--- config.mk ---
export PLATFORM = ihp-sg13g2
export DESIGN_NAME = tt_um_nasser_hadi_latch_sched_flat
export DESIGN_NICKNAME = d
export VERILOG_FILES = /design/src/rtl/tt_um_nasser_hadi_latch_sched_pkg.sv /design/src/rtl/tt_um_nasser_hadi_latch_sched_if.sv /design/src/rtl/tt_um_nasser_hadi_latch_sched_rr_arbiter.sv /design/src/rtl/tt_um_nasser_hadi_latch_sched.sv /design/src/flat_wrapper.sv
export SDC_FILE = /design/constraint.sdc
export NUM_CORES = 1
export LEC_CHECK = 0
export ABC_AREA = 1
export BUFFER_PORTS_ARGS = -buffer_cell sg13g2_buf_4
export CORE_AREA = 18 18 85 88
export DETAILED_ROUTE_END_ITERATION = 8
export DIE_AREA = 0 0 103 106
export MAX_ROUTING_LAYER = Metal4
export PLACE_DENSITY_LB_ADDON = 0.2
export SYNTH_ARGS = -nofsm -noshare
export SYNTH_HDL_FRONTEND = slang
export SYNTH_SLANG_ARGS = --single-unit
--- constraint.sdc ---
create_clock -name clk -period 2.2 [get_ports clk]
set_clock_uncertainty 0.05 [all_clocks]
set_input_delay 0.11 -clock clk [delete_from_list [all_inputs] [get_ports clk]]
set_output_delay 0.11 -clock clk [all_outputs]
set_load 0.05 [all_outputs]
--- src/rtl/tt_um_nasser_hadi_latch_sched_pkg.sv ---
// Shared types and constants for the latch-write scheduler.
// Requester count, width-code field and FSM state encoding.
package tt_um_nasser_hadi_latch_sched_pkg;

  localparam int NUM_REQ = 4;
  localparam int PTR_W   = $clog2(NUM_REQ);
  localparam int W_W     = 2;

  typedef enum logic [1:0] {
    IDLE,
    SETUP,
    OPEN,
    HOLD
  } state_t;

  function automatic logic [PTR_W-1:0] oh2idx(
    input logic [NUM_REQ-1:0] oh
  );
    logic [PTR_W-1:0] idx;
    idx = '0;
    for (int i = 0; i < NUM_REQ; i++) begin
      if (oh[i]) idx = PTR_W'(i);
    end
    return idx;
  endfunction

endpackage

--- src/rtl/tt_um_nasser_hadi_latch_sched_if.sv ---
// Pin bundle between the scheduler and its environment.
// master drives the inputs, slave is the scheduler itself.
interface tt_um_nasser_hadi_latch_sched_if;

  logic       ena;
  logic [7:0] ui_in;
  logic [7:0] uio_in;
  logic [7:0] uo_out;
  logic [7:0] uio_out;
  logic [7:0] uio_oe;

  modport master (
    output ena,
    output ui_in,
    output uio_in,
    input  uo_out,
    input  uio_out,
    input  uio_oe
  );

  modport slave (
    input  ena,
    input  ui_in,
    input  uio_in,
    output uo_out,
    output uio_out,
    output uio_oe
  );

endinterface

--- src/rtl/tt_um_nasser_hadi_latch_sched_rr_arbiter.sv ---
// Round-robin pick: first set req at or after ptr, wrapping.
// N must be a power of two so the index wraps naturally.
module rr_arbiter #(
  parameter int N  = 4,
  parameter int PW = $clog2(N)
) (
  input  logic [N-1:0]  req,
  input  logic [PW-1:0] ptr,
  output logic [N-1:0]  gnt,
  output logic          valid
);

  logic [PW-1:0] idx;

  always_comb begin
    gnt   = '0;
    valid = 1'b0;
    idx   = '0;
    for (int i = 0; i < N; i++) begin
      idx = ptr + PW'(i);
      if (!valid && req[idx]) begin
        gnt[idx] = 1'b1;
        valid    = 1'b1;
      end
    end
  end

endmodule

--- src/rtl/tt_um_nasser_hadi_latch_sched.sv ---
// Shares one D latch among requesters: SETUP, OPEN for W+1
// cycles, HOLD; every output comes straight from a register.
module tt_um_nasser_hadi_latch_sched #(
  parameter int NUM_REQ = tt_um_nasser_hadi_latch_sched_pkg::NUM_REQ
) (
  input logic clk,
  input logic rst_n,
  tt_um_nasser_hadi_latch_sched_if.slave bus
);

  import tt_um_nasser_hadi_latch_sched_pkg::*;

  localparam int PW = $clog2(NUM_REQ);

  state_t             state_q;
  logic [NUM_REQ-1:0] grant_q;
  logic [NUM_REQ-1:0] shadow_q;
  logic [NUM_REQ-1:0] arb_gnt;
  logic [PW-1:0]      ptr_q;
  logic [PW-1:0]      idx_q;
  logic [PW-1:0]      win_idx;
  logic [W_W-1:0]     cnt_q;
  logic               d_q;
  logic               en_q;
  logic               busy_q;
  logic               done_q;
  logic               arb_valid;
  logic               start;
  logic               win_data;
  logic               unused_ok;

  rr_arbiter #(.N(NUM_REQ)) u_arb (
    .req   (bus.ui_in[NUM_REQ-1:0]),
    .ptr   (ptr_q),
    .gnt   (arb_gnt),
    .valid (arb_valid)
  );

  assign start     = bus.ena & arb_valid;
  assign win_idx   = oh2idx(arb_gnt);
  assign win_data  = |(arb_gnt & bus.ui_in[4 +: NUM_REQ]);
  assign unused_ok = &{1'b0, bus.uio_in[7:2]};

  assign bus.uo_out  = {done_q, busy_q, grant_q, en_q, d_q};
  assign bus.uio_out = {{(8-NUM_REQ){1'b0}}, shadow_q};
  assign bus.uio_oe  = 8'h0F;

  always_ff @(posedge clk or negedge rst_n) begin
    if (!rst_n) begin
      state_q  <= IDLE;
      grant_q  <= '0;
      shadow_q <= '0;
      ptr_q    <= '0;
      idx_q    <= '0;
      cnt_q    <= '0;
      d_q      <= 1'b0;
      en_q     <= 1'b0;
      busy_q   <= 1'b0;
      done_q   <= 1'b0;
    end else begin
      case (state_q)
        IDLE, HOLD: begin
          if (state_q == HOLD) shadow_q[idx_q] <= d_q;
          done_q <= 1'b0;
          if (start) begin
            state_q <= SETUP;
            grant_q <= arb_gnt;
            d_q     <= win_data;
            cnt_q   <= bus.uio_in[W_W-1:0];
            idx_q   <= win_idx;
            ptr_q   <= win_idx + PW'(1);
            busy_q  <= 1'b1;
          end else begin
            state_q <= IDLE;
            grant_q <= '0;
            d_q     <= 1'b0;
            busy_q  <= 1'b0;
          end
        end
        SETUP: begin
          state_q <= OPEN;
          en_q    <= 1'b1;
        end
        OPEN: begin
          // cnt_q was loaded with W, so OPEN lasts W+1 cycles
          if (cnt_q == '0) begin
            state_q <= HOLD;
            en_q    <= 1'b0;
            done_q  <= 1'b1;
          end else begin
            cnt_q <= cnt_q - W_W'(1);
          end
        end
        default: state_q <= IDLE;
      endcase
    end
  end

endmodule

--- src/flat_wrapper.sv ---
// flat-port wrapper written by rule: the top's interface ports become plain ports
module tt_um_nasser_hadi_latch_sched_flat import tt_um_nasser_hadi_latch_sched_pkg::*;
#(
  parameter int NUM_REQ = tt_um_nasser_hadi_latch_sched_pkg::NUM_REQ
)
  (clk, rst_n, bus_ena, bus_ui_in, bus_uio_in, bus_uo_out, bus_uio_out, bus_uio_oe);
  tt_um_nasser_hadi_latch_sched_if bus_i ();
  input logic clk;
  input logic rst_n;
  input wire logic [$bits(bus_i.ena)-1:0] bus_ena;
  input wire logic [$bits(bus_i.ui_in)-1:0] bus_ui_in;
  input wire logic [$bits(bus_i.uio_in)-1:0] bus_uio_in;
  output wire logic [$bits(bus_i.uo_out)-1:0] bus_uo_out;
  output wire logic [$bits(bus_i.uio_out)-1:0] bus_uio_out;
  output wire logic [$bits(bus_i.uio_oe)-1:0] bus_uio_oe;
  assign bus_i.ena = bus_ena;
  assign bus_i.ui_in = bus_ui_in;
  assign bus_i.uio_in = bus_uio_in;
  assign bus_uo_out = bus_i.uo_out;
  assign bus_uio_out = bus_i.uio_out;
  assign bus_uio_oe = bus_i.uio_oe;
  tt_um_nasser_hadi_latch_sched #(.NUM_REQ(NUM_REQ)) u_core (.clk(clk), .rst_n(rst_n), .bus(bus_i));
endmodule
--- ihp-sg13g2_excerpts/config.mk ---
# From ihp-sg13g2/config.mk (excerpt)
# A value set with ?= is a default, which the design's own settings replace.
export DONT_USE_CELLS += \
sg13g2_lgcp_1 \
sg13g2_sighold \
sg13g2_slgcp_1 \
sg13g2_dfrbp_2
export MIN_ROUTING_LAYER    ?= Metal2
export MAX_ROUTING_LAYER    ?= Metal5
--- ihp-sg13g2_excerpts/tech.lef ---
# From ihp-sg13g2/lef/sg13g2_tech.lef (excerpt)
LAYER Metal1
  TYPE ROUTING ;
  DIRECTION HORIZONTAL ;
  PITCH 0.42 ;
  WIDTH 0.16 ;
END Metal1
LAYER Metal2
  TYPE ROUTING ;
  DIRECTION VERTICAL ;
  PITCH 0.48 ;
  WIDTH 0.20 ;
END Metal2
LAYER Metal3
  TYPE ROUTING ;
  DIRECTION HORIZONTAL ;
  PITCH 0.42 ;
  WIDTH 0.20 ;
END Metal3
LAYER Metal4
  TYPE ROUTING ;
  DIRECTION VERTICAL ;
  PITCH 0.48 ;
  WIDTH 0.20 ;
END Metal4
LAYER Metal5
  TYPE ROUTING ;
  DIRECTION HORIZONTAL ;
  PITCH 0.42 ;
  WIDTH 0.20 ;
END Metal5
# From ihp-sg13g2/lef/sg13g2_stdcell.lef (excerpt)
SITE CoreSite
  CLASS CORE ;
  SIZE 0.48 BY 3.78 ;
END CoreSite
--- ihp-sg13g2_excerpts/setRC.tcl ---
# From ihp-sg13g2/setRC.tcl (excerpt)
# kohm/um and pF/um, for estimates until the routed wires are extracted.
set_layer_rc -layer Metal2 -resistance 2.53519E-03 -capacitance 1.69121E-04
set_layer_rc -layer Metal3 -resistance 1.54329E-03 -capacitance 1.82832E-04
set_layer_rc -layer Metal4 -resistance 6.31424E-04 -capacitance 1.66454E-04
set_layer_rc -layer Metal5 -resistance 6.84051E-04 -capacitance 8.57431E-05
set_wire_rc -signal -resistance 2.07259E-03 -capacitance 1.73072E-04
set_wire_rc -clock -resistance 2.48603E-03 -capacitance 1.44812E-04
--- ihp-sg13g2_excerpts/cells.lib ---
/* Excerpt of the cell library that the flow read, with its values unchanged. Cells: for some kinds
   of gate, the type with the most instances after synthesis (run 1). Some cells of the worst setup
   path after synthesis (run 1) are included. Delay tables are given for some arcs of that path.
   Other cells, attributes and tables are omitted. */
/* ihp-sg13g2/lib/sg13g2_stdcell_typ_1p20V_25C.lib */
library (sg13g2_stdcell_typ_1p20V_25C) {
  delay_model : table_lookup;
  capacitive_load_unit (1,pf);
  leakage_power_unit : "1pW";
  time_unit : "1ns";
  voltage_unit : "1V";
  nom_temperature : 25;
  nom_voltage : 1.2;
  operating_conditions (sg13g2_stdcell_typ_1p20V_25C) {
    process : 1;
    temperature : 25;
    voltage : 1.2;
  }
  lu_table_template (TIMING_DELAY_7x7ds1) {
    variable_1 : input_net_transition;
    variable_2 : total_output_net_capacitance;
  }
  cell (sg13g2_buf_16) {
    area : 45.36;
    pin (X) {
      direction : "output";
      function : "A";
      timing () {
        related_pin : "A";
        timing_sense : positive_unate;
        timing_type : combinational;
        cell_rise (TIMING_DELAY_7x7ds1) {
          index_1 ("0.0186, 0.0966, 0.174, 0.3294, 0.6408, 1.263, 2.5074");
          index_2 ("0.001, 0.3744, 0.624, 1.0368, 1.728, 2.88, 4.8");
          values ( \
            "0.0559696, 0.129942, 0.174003, 0.246122, 0.366899, 0.567565, 0.901839", \
            "0.09361, 0.168776, 0.212744, 0.284899, 0.405533, 0.606663, 0.940961", \
            "0.118026, 0.195208, 0.238981, 0.311206, 0.431669, 0.632459, 0.966917", \
            "0.153532, 0.234971, 0.278392, 0.350112, 0.470125, 0.670778, 1.00496", \
            "0.20233, 0.294003, 0.336776, 0.408536, 0.527923, 0.72739, 1.06152", \
            "0.267844, 0.375442, 0.419163, 0.490642, 0.60992, 0.808407, 1.14129", \
            "0.357741, 0.487835, 0.534002, 0.609052, 0.728364, 0.926306, 1.25873" \
          );
        }
      }
    }
    pin (A) {
      direction : "input";
      capacitance : 0.0170499;
    }
  }
  cell (sg13g2_dfrbpq_1) {
    area : 48.9888;
    cell_leakage_power : 510.516;
    pin (Q) {
      direction : "output";
      function : "IQ";
    }
    pin (CLK) {
      direction : "input";
      capacitance : 0.00276968;
    }
    pin (D) {
      direction : "input";
      capacitance : 0.00141962;
    }
    pin (RESET_B) {
      direction : "input";
      capacitance : 0.00508666;
    }
    ff (IQ,IQN) {
      clear : "RESET_B'";
      clocked_on : "CLK";
      next_state : "D";
    }
  }
  cell (sg13g2_inv_1) {
    area : 5.4432;
    cell_leakage_power : 63.0032;
    pin (Y) {
      direction : "output";
      function : "!(A)";
    }
    pin (A) {
      direction : "input";
      capacitance : 0.00286745;
    }
  }
  cell (sg13g2_nand2_1) {
    area : 7.2576;
    cell_leakage_power : 81.2456;
    pin (Y) {
      direction : "output";
      function : "!(A*B)";
    }
    pin (A) {
      direction : "input";
      capacitance : 0.00288593;
    }
    pin (B) {
      direction : "input";
      capacitance : 0.00297812;
    }
  }
  cell (sg13g2_nor2_1) {
    area : 7.2576;
    cell_leakage_power : 82.9235;
    pin (Y) {
      direction : "output";
      function : "!(A+B)";
    }
    pin (A) {
      direction : "input";
      capacitance : 0.00304068;
    }
    pin (B) {
      direction : "input";
      capacitance : 0.00291906;
    }
  }
  cell (sg13g2_nor4_1) {
    area : 10.8864;
    pin (Y) {
      direction : "output";
      function : "!(A+B+C+D)";
      timing () {
        related_pin : "C";
        timing_sense : negative_unate;
        timing_type : combinational;
        cell_fall (TIMING_DELAY_7x7ds1) {
          index_1 ("0.0186, 0.0966, 0.174, 0.3294, 0.6408, 1.263, 2.5074");
          index_2 ("0.001, 0.0234, 0.039, 0.0648, 0.108, 0.18, 0.3");
          values ( \
            "0.0292068, 0.0805655, 0.115359, 0.17273, 0.268886, 0.428424, 0.694622", \
            "0.0591846, 0.127837, 0.164971, 0.223182, 0.3191, 0.478807, 0.744991", \
            "0.0762581, 0.164032, 0.206986, 0.269991, 0.36816, 0.527997, 0.794021", \
            "0.0988753, 0.218884, 0.273313, 0.348912, 0.458717, 0.624486, 0.89124", \
            "0.128001, 0.298578, 0.372956, 0.472194, 0.608739, 0.800557, 1.08461", \
            "0.161195, 0.408584, 0.514906, 0.65203, 0.836714, 1.08117, 1.4199", \
            "0.192162, 0.544527, 0.702036, 0.90352, 1.15986, 1.49871, 1.94061" \
          );
        }
      }
    }
    pin (A) {
      direction : "input";
      capacitance : 0.00298675;
    }
    pin (B) {
      direction : "input";
      capacitance : 0.003003;
    }
    pin (C) {
      direction : "input";
      capacitance : 0.00297233;
    }
    pin (D) {
      direction : "input";
      capacitance : 0.00283259;
    }
  }
  cell (sg13g2_o21ai_1) {
    area : 9.072;
    cell_leakage_power : 126.64;
    pin (Y) {
      direction : "output";
      function : "!((A1+A2)*B1)";
    }
    pin (A1) {
      direction : "input";
      capacitance : 0.00337155;
    }
    pin (A2) {
      direction : "input";
      capacitance : 0.0033406;
    }
    pin (B1) {
      direction : "input";
      capacitance : 0.00320963;
    }
  }
}
==> After elaboration in Yosys (flattened, before gate mapping) <==
Index checks and enable logic that the tools add are counted.
{ "totals": {"n_memories": 0, "latch_bits": 0, "regBits": 20, "word_cells": 101, "mem_bits_ro": 0, "input_bits": 19, "mem_bits_rw": 0} }
{ "classes": {"eq_ne": 6, "muxes": 43, "bitwise": 5, "reduce_logical": 22, "addsub": 5, "n_mul": 0, "shifts": 0, "div": 0, "order_cmp": 10} }
{ "op_table": {"columns": ["cell", "count"], "rows": [
  ["$mux 4", 5],
  ["$mux 1", 19],
  ["$lt 2x3->1 const B", 5],
  ["$or 4x4->4", 3],
  ["$demux 1 s2", 5],
  ["$ge 2x1->1 const B", 5],
  ["$mux 2", 5],
  ["$bmux 1 s2", 4],
  ["$logic_and 1x1->1", 8],
  ["$reduce_and 2->1", 4],
  ["$pmux 2 s3", 1],
  ["$add 2x1->2 const B", 2],
  ["$add 2x2->2 const B", 2],
  ["$and 4x4->4", 1],
  ["$bwmux 4", 1],
  ["$eq 2x2->1 const B", 2],
  ["$logic_not 2->1", 2],
  ["$ne 2x1->1 const B", 2],
  ["$pmux 1 s2", 2],
  ["$pmux 2 s2", 1],
  ["$reduce_bool 2->1", 2],
  ["$reduce_or 4->1", 1],
  ["$logic_not 1->1", 3],
  ["$reduce_and 3->1", 1],
  ["5 further kinds", 5]
]} }

==> Depth between registers and ports, before layout <==
Gate-level depths: netlist (run 1).
{ "logic_depth": {"depth_word": 16, "mapped_depth": 16, "mapped_depth_nobuf": 15} }

==> Hierarchy <==
A second synthesis (run 1) with hierarchy kept.
{ "hier_totals": {"cells_unflattened": 188, "area_unflattened_um2": 2431.3} }
{ "modules_own_cells": {"columns": ["module", "cells_each", "area_per_inst_um2", "n_inst", "seq_area_each_um2"], "rows": [
  ["tt_um_nasser_hadi_latch_sched", 118, 1750.9, 1, 979.8],
  ["rr_arbiter", 70, 680.4, 1, 0.0]
]} }

==> Worst setup path before layout (run 1) <==
No wires, ideal clock.
{ "synth_path": {"path_type": "reg2reg", "from": "reg u_core.ptr_q[0]", "to": "reg u_core.idx_q[0]", "period_less_slack_ns": 1.248, "t_arrival_ns": 1.081, "setup_slack_ns": 0.952, "path_stages_with_launch": 12, "setup_time_ns": 0.117, "cell_sequence": "dfrbpq_1 > buf_16 > nor2_2 > inv_2 > nand2_2 > o21ai_1 > nor4_1 > nor2b_1 > nand2_2 > inv_4 > nand3_1 > and2_1"} }
{ "synth_between": {"elab_chain_len": 15, "elab_cells_between_ends": 53} }
{ "synth_rtl": {"columns": ["element", "line_no", "text"], "rows": [
  ["from (decl)", "tt_um_nasser_hadi_latch_sched.sv:19", "logic [PW-1:0] ptr_q;"],
  ["from (signal assigned)", "tt_um_nasser_hadi_latch_sched.sv:71", "ptr_q <= win_idx + PW'(1);"],
  ["parallel branches: the longest is 15 deep, another holds $lt 2x3->1", null, null],
  ["to (signal assigned)", "tt_um_nasser_hadi_latch_sched.sv:70", "idx_q <= win_idx;"],
  ["to (decl)", "tt_um_nasser_hadi_latch_sched.sv:20", "logic [PW-1:0] idx_q;"]
]} }
Several ways; the timed one is not identified. The select of a mux whose other input is x is not followed.
A chain may end at the register's enable or synchronous reset.

==> Worst setup path after layout (run 1) <==
{ "layout_path": {"from": "reg u_core.ptr_q[0]", "to": "reg u_core.grant_q[2]"} }
{ "layout_between": {"elab_chain_len": 14, "elab_cells_between_ends": 50} }
{ "layout_rtl": {"columns": ["element", "line_no", "text"], "rows": [
  ["parallel branches: the longest is 13 deep, another holds $lt 2x3->1", null, null],
  ["$mux 4 *", "tt_um_nasser_hadi_latch_sched.sv:65", "if (start) begin"],
  ["to (signal assigned)", "tt_um_nasser_hadi_latch_sched.sv:67", "grant_q <= arb_gnt;"],
  ["to (decl)", "tt_um_nasser_hadi_latch_sched.sv:16", "logic [NUM_REQ-1:0] grant_q;"]
]} }
Every way passes the cells marked *. The select of a mux whose other input is x is not followed.

==> The excerpt's cells in the synthesized netlist (run 1) <==
{ "synth_cell_usage": {"columns": ["cell", "count", "area_um2"], "rows": [
  ["nand2_1", 39, 283.0],
  ["dfrbpq_1", 20, 979.8],
  ["nor2_1", 20, 145.2],
  ["inv_1", 17, 92.5],
  ["o21ai_1", 16, 145.2],
  ["buf_16", 2, 90.7],
  ["nor4_1", 1, 10.9],
  ["other types (18)", 70, 662.3],
  ["all cells", 185, 2409.5]
]} }

==> Cell delays on the worst setup path before layout (run 1) <==
No wires, ideal clock.
{ "synth_path_start": {"path_type": "reg2reg", "launch_clk_at_ns": 0.0000} }
{ "synth_path_arcs": {"columns": ["cell", "arc", "edge_in_out", "input_slew_ns", "fanout", "output_load_pF", "arc_delay_ns"], "rows": [
  ["dfrbpq_1", "CLK->Q", "rise->rise", 0.0000, 1, 0.0173, 0.1948],
  ["buf_16", "A->X", "rise->rise", 0.0798, 9, 0.0522, 0.0958],
  ["nor2_2", "A->Y", "rise->fall", 0.0296, 2, 0.0086, 0.0372],
  ["inv_2", "A->Y", "fall->rise", 0.0264, 2, 0.0086, 0.0309],
  ["nand2_2", "A->Y", "rise->fall", 0.0264, 1, 0.0032, 0.0347],
  ["o21ai_1", "A2->Y", "fall->rise", 0.0255, 6, 0.0183, 0.1837],
  ["nor4_1", "C->Y", "rise->fall", 0.2135, 1, 0.0028, 0.0899],
  ["nor2b_1", "A->Y", "fall->rise", 0.0589, 1, 0.0057, 0.0763],
  ["nand2_2", "A->Y", "rise->fall", 0.0723, 7, 0.0313, 0.1180],
  ["inv_4", "A->Y", "fall->rise", 0.1176, 7, 0.0217, 0.0559],
  ["nand3_1", "A->Y", "rise->fall", 0.0458, 2, 0.0057, 0.0820],
  ["and2_1", "A->X", "fall->fall", 0.0749, 1, 0.0014, 0.0817]
]} }
{ "synth_capture": {"t_arrival_ns": 1.0810, "t_required_ns": 2.0330, "setup_slack_ns": 0.9521} }

==> reports/qor.csv, run 1 <==
stage,metric,value,unit
die,placementRows,18,
yosys,synth.cell_area,2410,um^2
global_route,grt_max_degree,9,
finish,drive_gt1_share,21.3,%
yosys,synth.distinct_cells,25,
worst_setup_path,max_stage_delay,0.31,ns
global_route,grt_pass1_wl,6.31,mm
drt,dr_wl_metal3,1.42,mm
yosys,yosysWarnings,1,
timing,slew_viol_final,0,
timing,timing.slew.headroom,87.3,%
drt,vias,1101,
clock_tree,htreeDepth,2,
timing,finalSetupViolations,0,
timing,fin_tns_setup,0,ns
clock_tree,cts-hold-fix-buffers,0,
placed_design,place_area,2660,um^2
yosys,yosys.area.top_type,dfrbpq_1,
clock_tree,cts_tree,done,
finish,final.fill_count,262,
power_and_ir_drop,cell_internal_pwr,1.04,mW
min_path,hold_class,primary input to async pin,
global_route,grt_overflow,0,
clock_tree,cts_sinks,20,
yosys,yosysSeqAreaShare,40.7,%
yosys,post-synth-top-count-cell,nand2_1,
timing,finalCritPeriodShare,77.5,%
drt,routed-wl-metal4,203,um
worst_setup_path,critPathTopFamily,simple AND/OR/NAND/NOR gates,
drt,viasPerCell,5.22,
die,start_util,53.1,%
drt,drc_errors,0,
die,coreArea,4540,um^2
yosys,synth_ff_type,dfrbpq_1,
timing,max_freq,0.586,GHz
yosys,avgSynthCellArea,13.0,um^2
worst_setup_path,endpoint_kind,flip-flop,
finish,seqCellArea,980,um^2
worst_setup_path,crit_chain,buf_1 -> nor2_2 -> inv_2 -> nand2_2 -> o21ai_1 -> nor4_1 -> nor2b_1 -> nand2_2 -> inv_4 -> nand2b_1 -> o21ai_1,
worst_setup_path,worst-setup-path-type,flip-flop to flip-flop,
finish,final_nets,232,
worst_setup_path,required,2.20,ns
finish,syn2layout_area_growth,12.3,%
die,chipWidth,103,um
power_and_ir_drop,power_frac_seq,43.7,%
power_and_ir_drop,p_leak,128,nW
global_route,grt.total_usage,7.35,%
yosys,synthCells,185,
power_and_ir_drop,power_density,637,nW/um^2
timing,rsz0062_at_grt,false,
placed_design,gp_congestion,0.629,
power_and_ir_drop,p_switching,679,uW
finish,final_area,2710,um^2
die,nWellTaps,0,
clock_tree,numCtsBuffers,5,
status,run_status,completed,
clock_tree,clockBufferDepth,2,
clock_tree,cts_resized,0,
drt,wl,3.93,mm
worst_setup_path,critical_path_arrival,1.71,ns
yosys,ys_seq_elements,20,
finish,multi_input_comb_area,1060,um^2
clock_tree,cts-root-buf,buf_2,
worst_setup_path,crit_path_max_fanout,7,
yosys,synth_commonest_cells,"nand2_1 (39), dfrbpq_1 (20), nor2_1 (20)",
timing,min_period,1.71,ns
die,io_pins,43,
finish,diodes,0,
timing,drv_fanout,0,
clock_tree,cts_setup_buffers,0,
die,die-area,10900,um^2
yosys,synthTopCellsByArea,"dfrbpq_1 (41%), nand2_1 (12%), nor2_1 (6.0%)",
worst_setup_path,critPathBufInv,3,
worst_setup_path,start_kind,flip-flop,
timing,worst_pin_slew,0.319,ns
clock_tree,clk_latency,0.19,ns
drt,ant_nets,0,
timing,timing.final.hold_violations,0,
drt,wl_metal2,2.31,mm
placed_design,port_buffers,24,
worst_setup_path,crit_path_top_delay_cell,dfrbpq_1,
global_route,grt_pass1_vias,1086,
power_and_ir_drop,pwr-share-clk,6.8,%
drt,wl_per_cell,18.6,um
flow_run,cap_viol_max_count,0,
drt,first_pass_iters,4,
power_and_ir_drop,netSwitchingFraction,39.4,%
placed_design,dp_hpwl,3.31,mm
power_and_ir_drop,vdd_drop_max,2.49,mV
yosys,synth_top_area_share,40.7,%
clock_tree,cts.clk_slew.worst_paths,0.06,ns
power_and_ir_drop,p_comb_share,49.5,%
die,die-height,106,um
global_route,antenna_found_initial,0,
drt,drtIter0Drc,66,
## metrics by stage
step           std cells  hold slack (ns)  setup WS, ns  power [mW]  utilization (%)
2_1_floorplan        195            0.157         0.952        1.47                -
3_3_place_gp         206            0.230         0.611        1.59             58.6
3_5_place_dp         206            0.235         0.545        1.61             58.6
4_1_cts              211           0.0687         0.505        1.73             59.6
5_1_grt              211           0.0513         0.350        1.85             59.6
6_report             211           0.0736         0.494        1.72             59.6
## state kept, by name, summed over array words and instances, names as in the netlist, 2 cells and up
name             cells
u_core.cnt_q         2
u_core.state_q       2
u_core.ptr_q         2
u_core.idx_q         2
u_core.shadow_q      4
u_core.grant_q       4
## placed cells by master, fill, tap and decap left out
cell type / instances
nand2_1: 39
buf_4: 24
nor2_1: 20
dfrbpq_1: 20
inv_1: 17
o21ai_1: 16
nand3_1: 11
nor2b_1: 8
tielo: 8
nand2_2: 7
nand2b_1: 6
buf_2: 5
buf_1: 5
nor2_2: 4
a21oi_1: 4
tiehi: 4
inv_8: 2
nor3_1: 2
nand3b_1: 2
inv_2: 1
xor2_1: 1
nor4_1: 1
inv_4: 1
nand2b_2: 1
a21o_1: 1
and2_1: 1
## power groups by stage
stage                     clock network [mW]  logic [mW]  registers, mW
after floorplan                            0       0.670          0.804
after global placement                     0       0.830          0.760
after detailed placement                   0       0.852          0.761
after CTS                              0.121       0.853          0.754
after global routing                   0.135       0.947          0.764
final                                  0.118       0.853          0.753
## final timing paths
path / startpoint / slack [ns] / depth (start not counted) / end
max in group asynchronous: rst_n / 1.74 / 2 / u_core.grant_q[2]
min in group clk: bus_uio_in[1] / 0.13 / 4 / u_core.cnt_q[1]
max: u_core.ptr_q[0] / 0.49 / 11 / u_core.grant_q[2]
max reg2reg: u_core.ptr_q[0] / 0.49 / 11 / u_core.grant_q[2]
min: rst_n / 0.07 / 1 / u_core.grant_q[0]
min reg2reg: u_core.shadow_q[0] / 0.25 / 2 / u_core.shadow_q[0]
## layout make-up
cell class,count,share of cell area (%)
clock buffer,5,1.68
inverter,21,5.43
multi-input combinational,124,39.2
sequential,20,36.2
tie,12,3.22
timing repair buffer,29,14.2
## per-layer routing
metal	up-vias	part of all wire, %	track usage [%]
Metal5	-	0	-
Metal4	0	5.2	0.373
Metal3	44	36	6.59
Metal2	438	59	15.4
Metal1	619	-	-
## cell families after synthesis
kind of cell    synth area share [%]
xor+xnor                       0.602
buf+inv                         14.7
simple gates                    35.4
other cells                    0.602
compound gates                  8.06
flops                           40.7
Power figures use the tool's default switching activity.
==> run 2: changes to the inputs <==
--- a/config.mk
+++ b/config.mk
@@ -7,9 +7,9 @@
 export LEC_CHECK = 0
 export ABC_AREA = 1
 export BUFFER_PORTS_ARGS = -buffer_cell sg13g2_buf_4
-export CORE_AREA = 18 18 85 88
+export CORE_AREA = 18 18 94 90
 export DETAILED_ROUTE_END_ITERATION = 8
-export DIE_AREA = 0 0 103 106
+export DIE_AREA = 0 0 112 108
 export MAX_ROUTING_LAYER = Metal4
 export PLACE_DENSITY_LB_ADDON = 0.2
 export SYNTH_ARGS = -nofsm -noshare
==> constraint.sdc (replaced) <==
create_clock -name clk -period 1.45 [get_ports clk]
set_clock_uncertainty 0.05 [all_clocks]
set_input_delay 0.0725 -clock clk [delete_from_list [all_inputs] [get_ports clk]]
set_output_delay 0.0725 -clock clk [all_outputs]
set_load 0.05 [all_outputs]
==> reports/qor.csv, run 2 (synthesis results as in run 1) <==
stage,metric,value,unit
status,run_status,completed,
die,die-area,12100,um^2
drt,ant_nets,0,
timing,max_freq,0.734,GHz
power_and_ir_drop,p_switching,1.11,mW
timing,finalSetupViolations,0,
clock_tree,cts_sinks,20,
die,coreArea,5130,um^2
worst_setup_path,worst-setup-path-type,flip-flop to flip-flop,
power_and_ir_drop,vdd_drop_max,8.83,mV
worst_setup_path,r2r_cells,14,
power_and_ir_drop,p_comb_share,51.2,%
power_and_ir_drop,netSwitchingFraction,38.6,%
min_path,hold_class,primary input to async pin,
global_route,grt_pass1_wl,7.15,mm
clock_tree,cts.clk_slew.worst_paths,0.04,ns
power_and_ir_drop,power_frac_seq,40.2,%
timing,timing.slew.headroom,91.0,%
die,die-height,108,um
placed_design,place_area,2710,um^2
drt,routed-wl-metal4,97,um
drt,wl_per_cell,19.6,um
clock_tree,htreeDepth,2,
drt,viasPerCell,5.35,
finish,layout_commonest_cell,nand2_1,
global_route,antenna_found_initial,0,
die,nWellTaps,0,
clock_tree,cts_tree,done,
die,start_util,47.0,%
placed_design,dp_hpwl,3.52,mm
finish,syn2layout_area_growth,18.9,%
worst_setup_path,required,1.47,ns
clock_tree,numCtsBuffers,5,
finish,final_cell_mix,"nand2_1 (35), buf_4 (30), dfrbpq_1 (18)",
power_and_ir_drop,p_leak,154,nW
clock_tree,clockBufferDepth,2,
power_and_ir_drop,cell_internal_pwr,1.76,mW
global_route,grt_max_degree,9,
worst_setup_path,crit_path_max_fanout,8,
finish,biggestRegsByFlops,"u_core.grant_q: 4 flops, u_core.shadow_q: 4 flops",
finish,drive_gt1_share,26.7,%
finish,final_area,2860,um^2
drt,drc_errors,0,
drt,drtIter0Drc,90,
global_route,grt_overflow,0,
drt,wl,4.34,mm
timing,min_period,1.36,ns
power_and_ir_drop,pwr-share-clk,8.6,%
placed_design,gp_congestion,0.614,
timing,drv_fanout,0,
flow_run,cap_viol_max_count,0,
global_route,grt.total_usage,7.20,%
worst_setup_path,endpoint_kind,flip-flop,
timing,timing.final.hold_violations,0,
timing,hold_slack,0.0263,ns
placed_design,port_buffers,24,
timing,slew_viol_final,0,
worst_setup_path,rr_endpoint,u_core.d_q,
finish,finalNonFillerCells,221,
clock_tree,cts-root-buf,buf_4,
timing,finalCritPeriodShare,93.9,%
timing,worst_pin_slew,0.225,ns
die,chipWidth,112,um
timing,rsz0062_at_grt,true,
worst_setup_path,start_kind,flip-flop,
clock_tree,cts-hold-fix-buffers,0,
finish,final_nets,242,
die,io_pins,43,
drt,routed.top_layer,Metal4,
clock_tree,clk_latency,0.19,ns
worst_setup_path,r2r_start,u_core.ptr_q[0],
die,placementRows,18,
power_and_ir_drop,power_density,1000,nW/um^2
placed_design,dp.cells,210,
drt,vias,1183,
drt,wl_metal2,2.39,mm
worst_setup_path,reg2reg_slack,0.09,ns
worst_setup_path,critical_path_arrival,1.38,ns
global_route,grt_pass1_vias,1217,
drt,dr_wl_metal3,1.85,mm
drt,first_pass_iters,4,
finish,diodes,0,
-- run 2: changes by cell type in the layout (fill, tap and decap cells not counted), sizes merged --
| cell | previous run | this run |
|---|---|---|
| buf | 34 | 44 |
-- run 2: worst max-delay path by stage --
stage	from	endpoint	slack (ns)	cells after the start
4_1_cts	u_core.ptr_q[0]	u_core.d_q	0.01	15
2_1_floorplan	u_core.ptr_q[0]	u_core.idx_q[0]	0.20	11
6_report	u_core.ptr_q[0]	u_core.d_q	0.09	14
3_5_place_dp	u_core.ptr_q[1]	u_core.d_q	0.02	14
3_3_place_gp	u_core.ptr_q[1]	u_core.d_q	0.02	14
5_1_grt	u_core.ptr_q[0]	u_core.d_q	-0.06	13
-- run 2: worst max-delay path, stage by stage, from the launching register on --
cell and delay [ns]:
dfrbpq_2 0.20, buf_8 0.09, xor2_1 0.13, nand2_2 0.06
nand2_2 0.07, nor2_2 0.08, nand3_1 0.10, buf_4 0.11
nor2_1 0.07, nor2_1 0.06, nor2b_1 0.06, nor2_1 0.05
nand2_1 0.04, nand2_1 0.05, nand2_1 0.03
-- run 2: per-layer routing --
metal   vias to the layer above  GRT usage [%]
Metal3                       16           8.09
Metal5                        -              -
Metal1                      638              -
Metal4                        0              0
Metal2                      529           13.3
-- run 2: cell type report --
type | instances | area, um^2
tie | 12 | 87.1
multi-input combinational | 124 | 1090
inverter | 21 | 147
fill | 311 | 2260
timing repair buffer | 39 | 484
clock buffer | 5 | 72.6
sequential | 20 | 983
-- run 2: power by group through the flow --
stage	clock [mW]	sequential [mW]	combinational, mW
final	0.246	1.15	1.47
after global routing	0.273	1.17	1.64
after CTS	0.252	1.15	1.36
after detailed placement	0	1.16	1.36
after global placement	0	1.15	1.32
after floorplan	0	1.22	1.02
-- run 2: what timing repair did --
action	4_1_cts	5_1_grt
resized for setup	1	11
endpoints found under the setup margin	1	9
pin swaps	0	8
setup buffers	0	6
-- run 2: through the flow --
stage               total power, mW  util (%)  worst slack (ns)  setup TNS [ns]
floorplan                      2.24         -             0.202               0
global placement               2.48      52.8            0.0186               0
detailed placement             2.51      52.8            0.0175               0
CTS                            2.76      54.2            0.0105               0
global route                   3.09      55.9           -0.0571          -0.195
finish                         2.87      55.9            0.0885               0
==> run 3: changes to the inputs <==
==> constraint.sdc (replaced) <==
create_clock -name clk -period 1.45 [get_ports clk]
set_clock_uncertainty 0.05 [all_clocks]
set_input_delay 0.145 -clock clk [delete_from_list [all_inputs] [get_ports clk]]
set_output_delay 0.145 -clock clk [all_outputs]
set_load 0.05 [all_outputs]
==> reports/qor.csv, run 3 (synthesis results as in run 1) <==
stage,metric,value,unit
status,run_status,completed,
finish,diodes,0,
finish,final_cell_mix,"nand2_1 (36), buf_4 (30), nor2_1 (18), dfrbpq_1 (18), inv_1 (17)",
timing,drv_fanout,0,
worst_setup_path,critical_path_arrival,1.38,ns
clock_tree,clk_latency,0.18,ns
drt,wl_per_cell,19.4,um
finish,layout_commonest_cell,nand2_1,
timing,rsz0062_at_grt,true,
worst_setup_path,required,1.46,ns
worst_setup_path,max_stage_delay,0.20,ns
die,start_util,47.0,%
drt,first_pass_iters,4,
global_route,grt_use_metal2,13.6,%
finish,final_util,55.9,%
clock_tree,numCtsBuffers,5,
worst_setup_path,r2r_start,u_core.ptr_q[0],
drt,routed-wl-metal4,124,um
clock_tree,clockBufferDepth,2,
die,chipWidth,112,um
drt,drtIter0Drc,75,
worst_setup_path,endpoint_kind,flip-flop,
worst_setup_path,start_kind,flip-flop,
finish,final_area,2870,um^2
timing,timing.slew.headroom,90.9,%
timing,finalSetupViolations,0,
min_path,hold_class,primary input to async pin,
drt,wl,4.32,mm
timing,finalCritPeriodShare,94.2,%
die,die-area,12100,um^2
global_route,grt.busiest_layer,Metal2,
worst_setup_path,r2r_cells,11,
placed_design,dp.cells,210,
finish,finalNonFillerCells,223,
placed_design,pre_cts_slack,0.0163,ns
finish,final.fill_count,309,
clock_tree,htreeDepth,2,
drt,dr_wl_metal3,1.77,mm
global_route,grt_max_degree,9,
placed_design,dp_hpwl,3.45,mm
finish,final_nets,244,
timing,worst_pin_slew,0.229,ns
placed_design,place_area,2710,um^2
global_route,grt.metal3_usage,7.70,%
worst_setup_path,crit_path_max_fanout,8,
worst_setup_path,crit_path_top_delay_cell,dfrbpq_2,
global_route,metal4_usage,0.115,%
clock_tree,cts_sinks,20,
clock_tree,cts-root-buf,buf_4,
global_route,grt.total_usage,7.17,%
die,nWellTaps,0,
die,coreArea,5130,um^2
clock_tree,cts_tree,done,
power_and_ir_drop,vdd_drop_max,10.1,mV
placed_design,port_buffers,24,
drt,ant_nets,0,
global_route,antenna_found_initial,0,
finish,drive_gt1_share,25.1,%
flow_run,cap_viol_max_count,0,
timing,min_period,1.37,ns
drt,viasPerCell,5.19,
worst_setup_path,worst-setup-path-type,flip-flop to flip-flop,
power_and_ir_drop,power_density,996,nW/um^2
global_route,grt_pass1_vias,1209,
worst_setup_path,rr_endpoint,u_core.grant_q[1],
placed_design,gp_congestion,0.614,
global_route,grt_overflow,0,
die,io_pins,43,
finish,biggestRegsByFlops,"u_core.grant_q: 4 flops, u_core.shadow_q: 4 flops",
worst_setup_path,reg2reg_slack,0.08,ns
clock_tree,cts.clk_slew.worst_paths,0.04,ns
finish,syn2layout_area_growth,19.1,%
drt,wl_metal2,2.42,mm
timing,timing.final.hold_violations,0,
clock_tree,cts-hold-fix-buffers,0,
global_route,grt_pass1_wl,7.14,mm
worst_setup_path,cp_common_cell,o21ai_1,
die,placementRows,18,
timing,max_freq,0.732,GHz
timing,slew_viol_final,0,
drt,drc_errors,0,
timing,setup_ws,0.0835,ns
die,die-height,108,um
power_and_ir_drop,p_leak,155,nW
worst_setup_path,crit_chain,buf_8 -> xor2_1 -> nand2_1 -> o21ai_1 -> nand3_1 -> buf_4 -> nor2b_1 -> nor2_2 -> buf_1 -> nand2b_1 -> o21ai_1,
drt,vias,1157,
## run 3: layout make-up
type	count	area [um^2]	share of cell area, %
Timing Repair Buffer	41	499	17.4
Multi-Input combinational cell	124	1080	37.6
Tie cell	12	87.1	3.04
Clock buffer	5	72.6	2.53
Inverter	21	147	5.12
Sequential cell	20	983	34.3
## run 3: metrics by stage
step           total power [mW]  setup TNS [ns]  hold slack, ns
5_1_grt                    3.08          -0.207          0.0887
2_1_floorplan              2.24               0           0.192
3_5_place_dp               2.51               0           0.237
4_1_cts                    2.77               0          0.0984
3_3_place_gp               2.48               0           0.231
6_report                   2.86               0           0.100
## run 3: metal layers
metal	share of wire (%)	vias to the layer above
Metal4	2.9	0
Metal2	56	494
Metal1	-	643
Metal5	0	-
Metal3	41	20
## run 3: how the worst max path moves through the flow
stage                    startpoint  cells past startpoint  slack (ns)                end
detailed placement  u_core.ptr_q[1]                     14        0.02         u_core.d_q
floorplan           u_core.ptr_q[0]                     11        0.20    u_core.idx_q[0]
global placement    u_core.ptr_q[1]                     14        0.02         u_core.d_q
CTS                 u_core.ptr_q[0]                     15        0.04         u_core.d_q
global route        u_core.ptr_q[0]                     13       -0.05         u_core.d_q
finish              u_core.ptr_q[0]                     11        0.08  u_core.grant_q[1]
## run 3: report_power, final
group	internal (mW)	total [mW]	switching [mW]
clock	0.127	0.245	0.118
sequential	1.06	1.15	0.0915
combinational	0.572	1.46	0.887
total	1.76	2.86	1.10
## run 3: what timing repair did
action	in CTS	in global routing
gates resized for setup	1	8
hold endpoints to repair	0	0
setup buffers	1	7
pin swaps	2	6
setup endpoints to repair	1	8
## run 3: critical path: cells and delay by family (launching register included)
kind | cells | cell delay [ns]
DFF | 1 | 0.20
and+or+nand+nor | 5 | 0.45
AOI/OAI and AO/OA | 2 | 0.10
buffers and inverters | 3 | 0.27
xor gates and xnor gates | 1 | 0.17
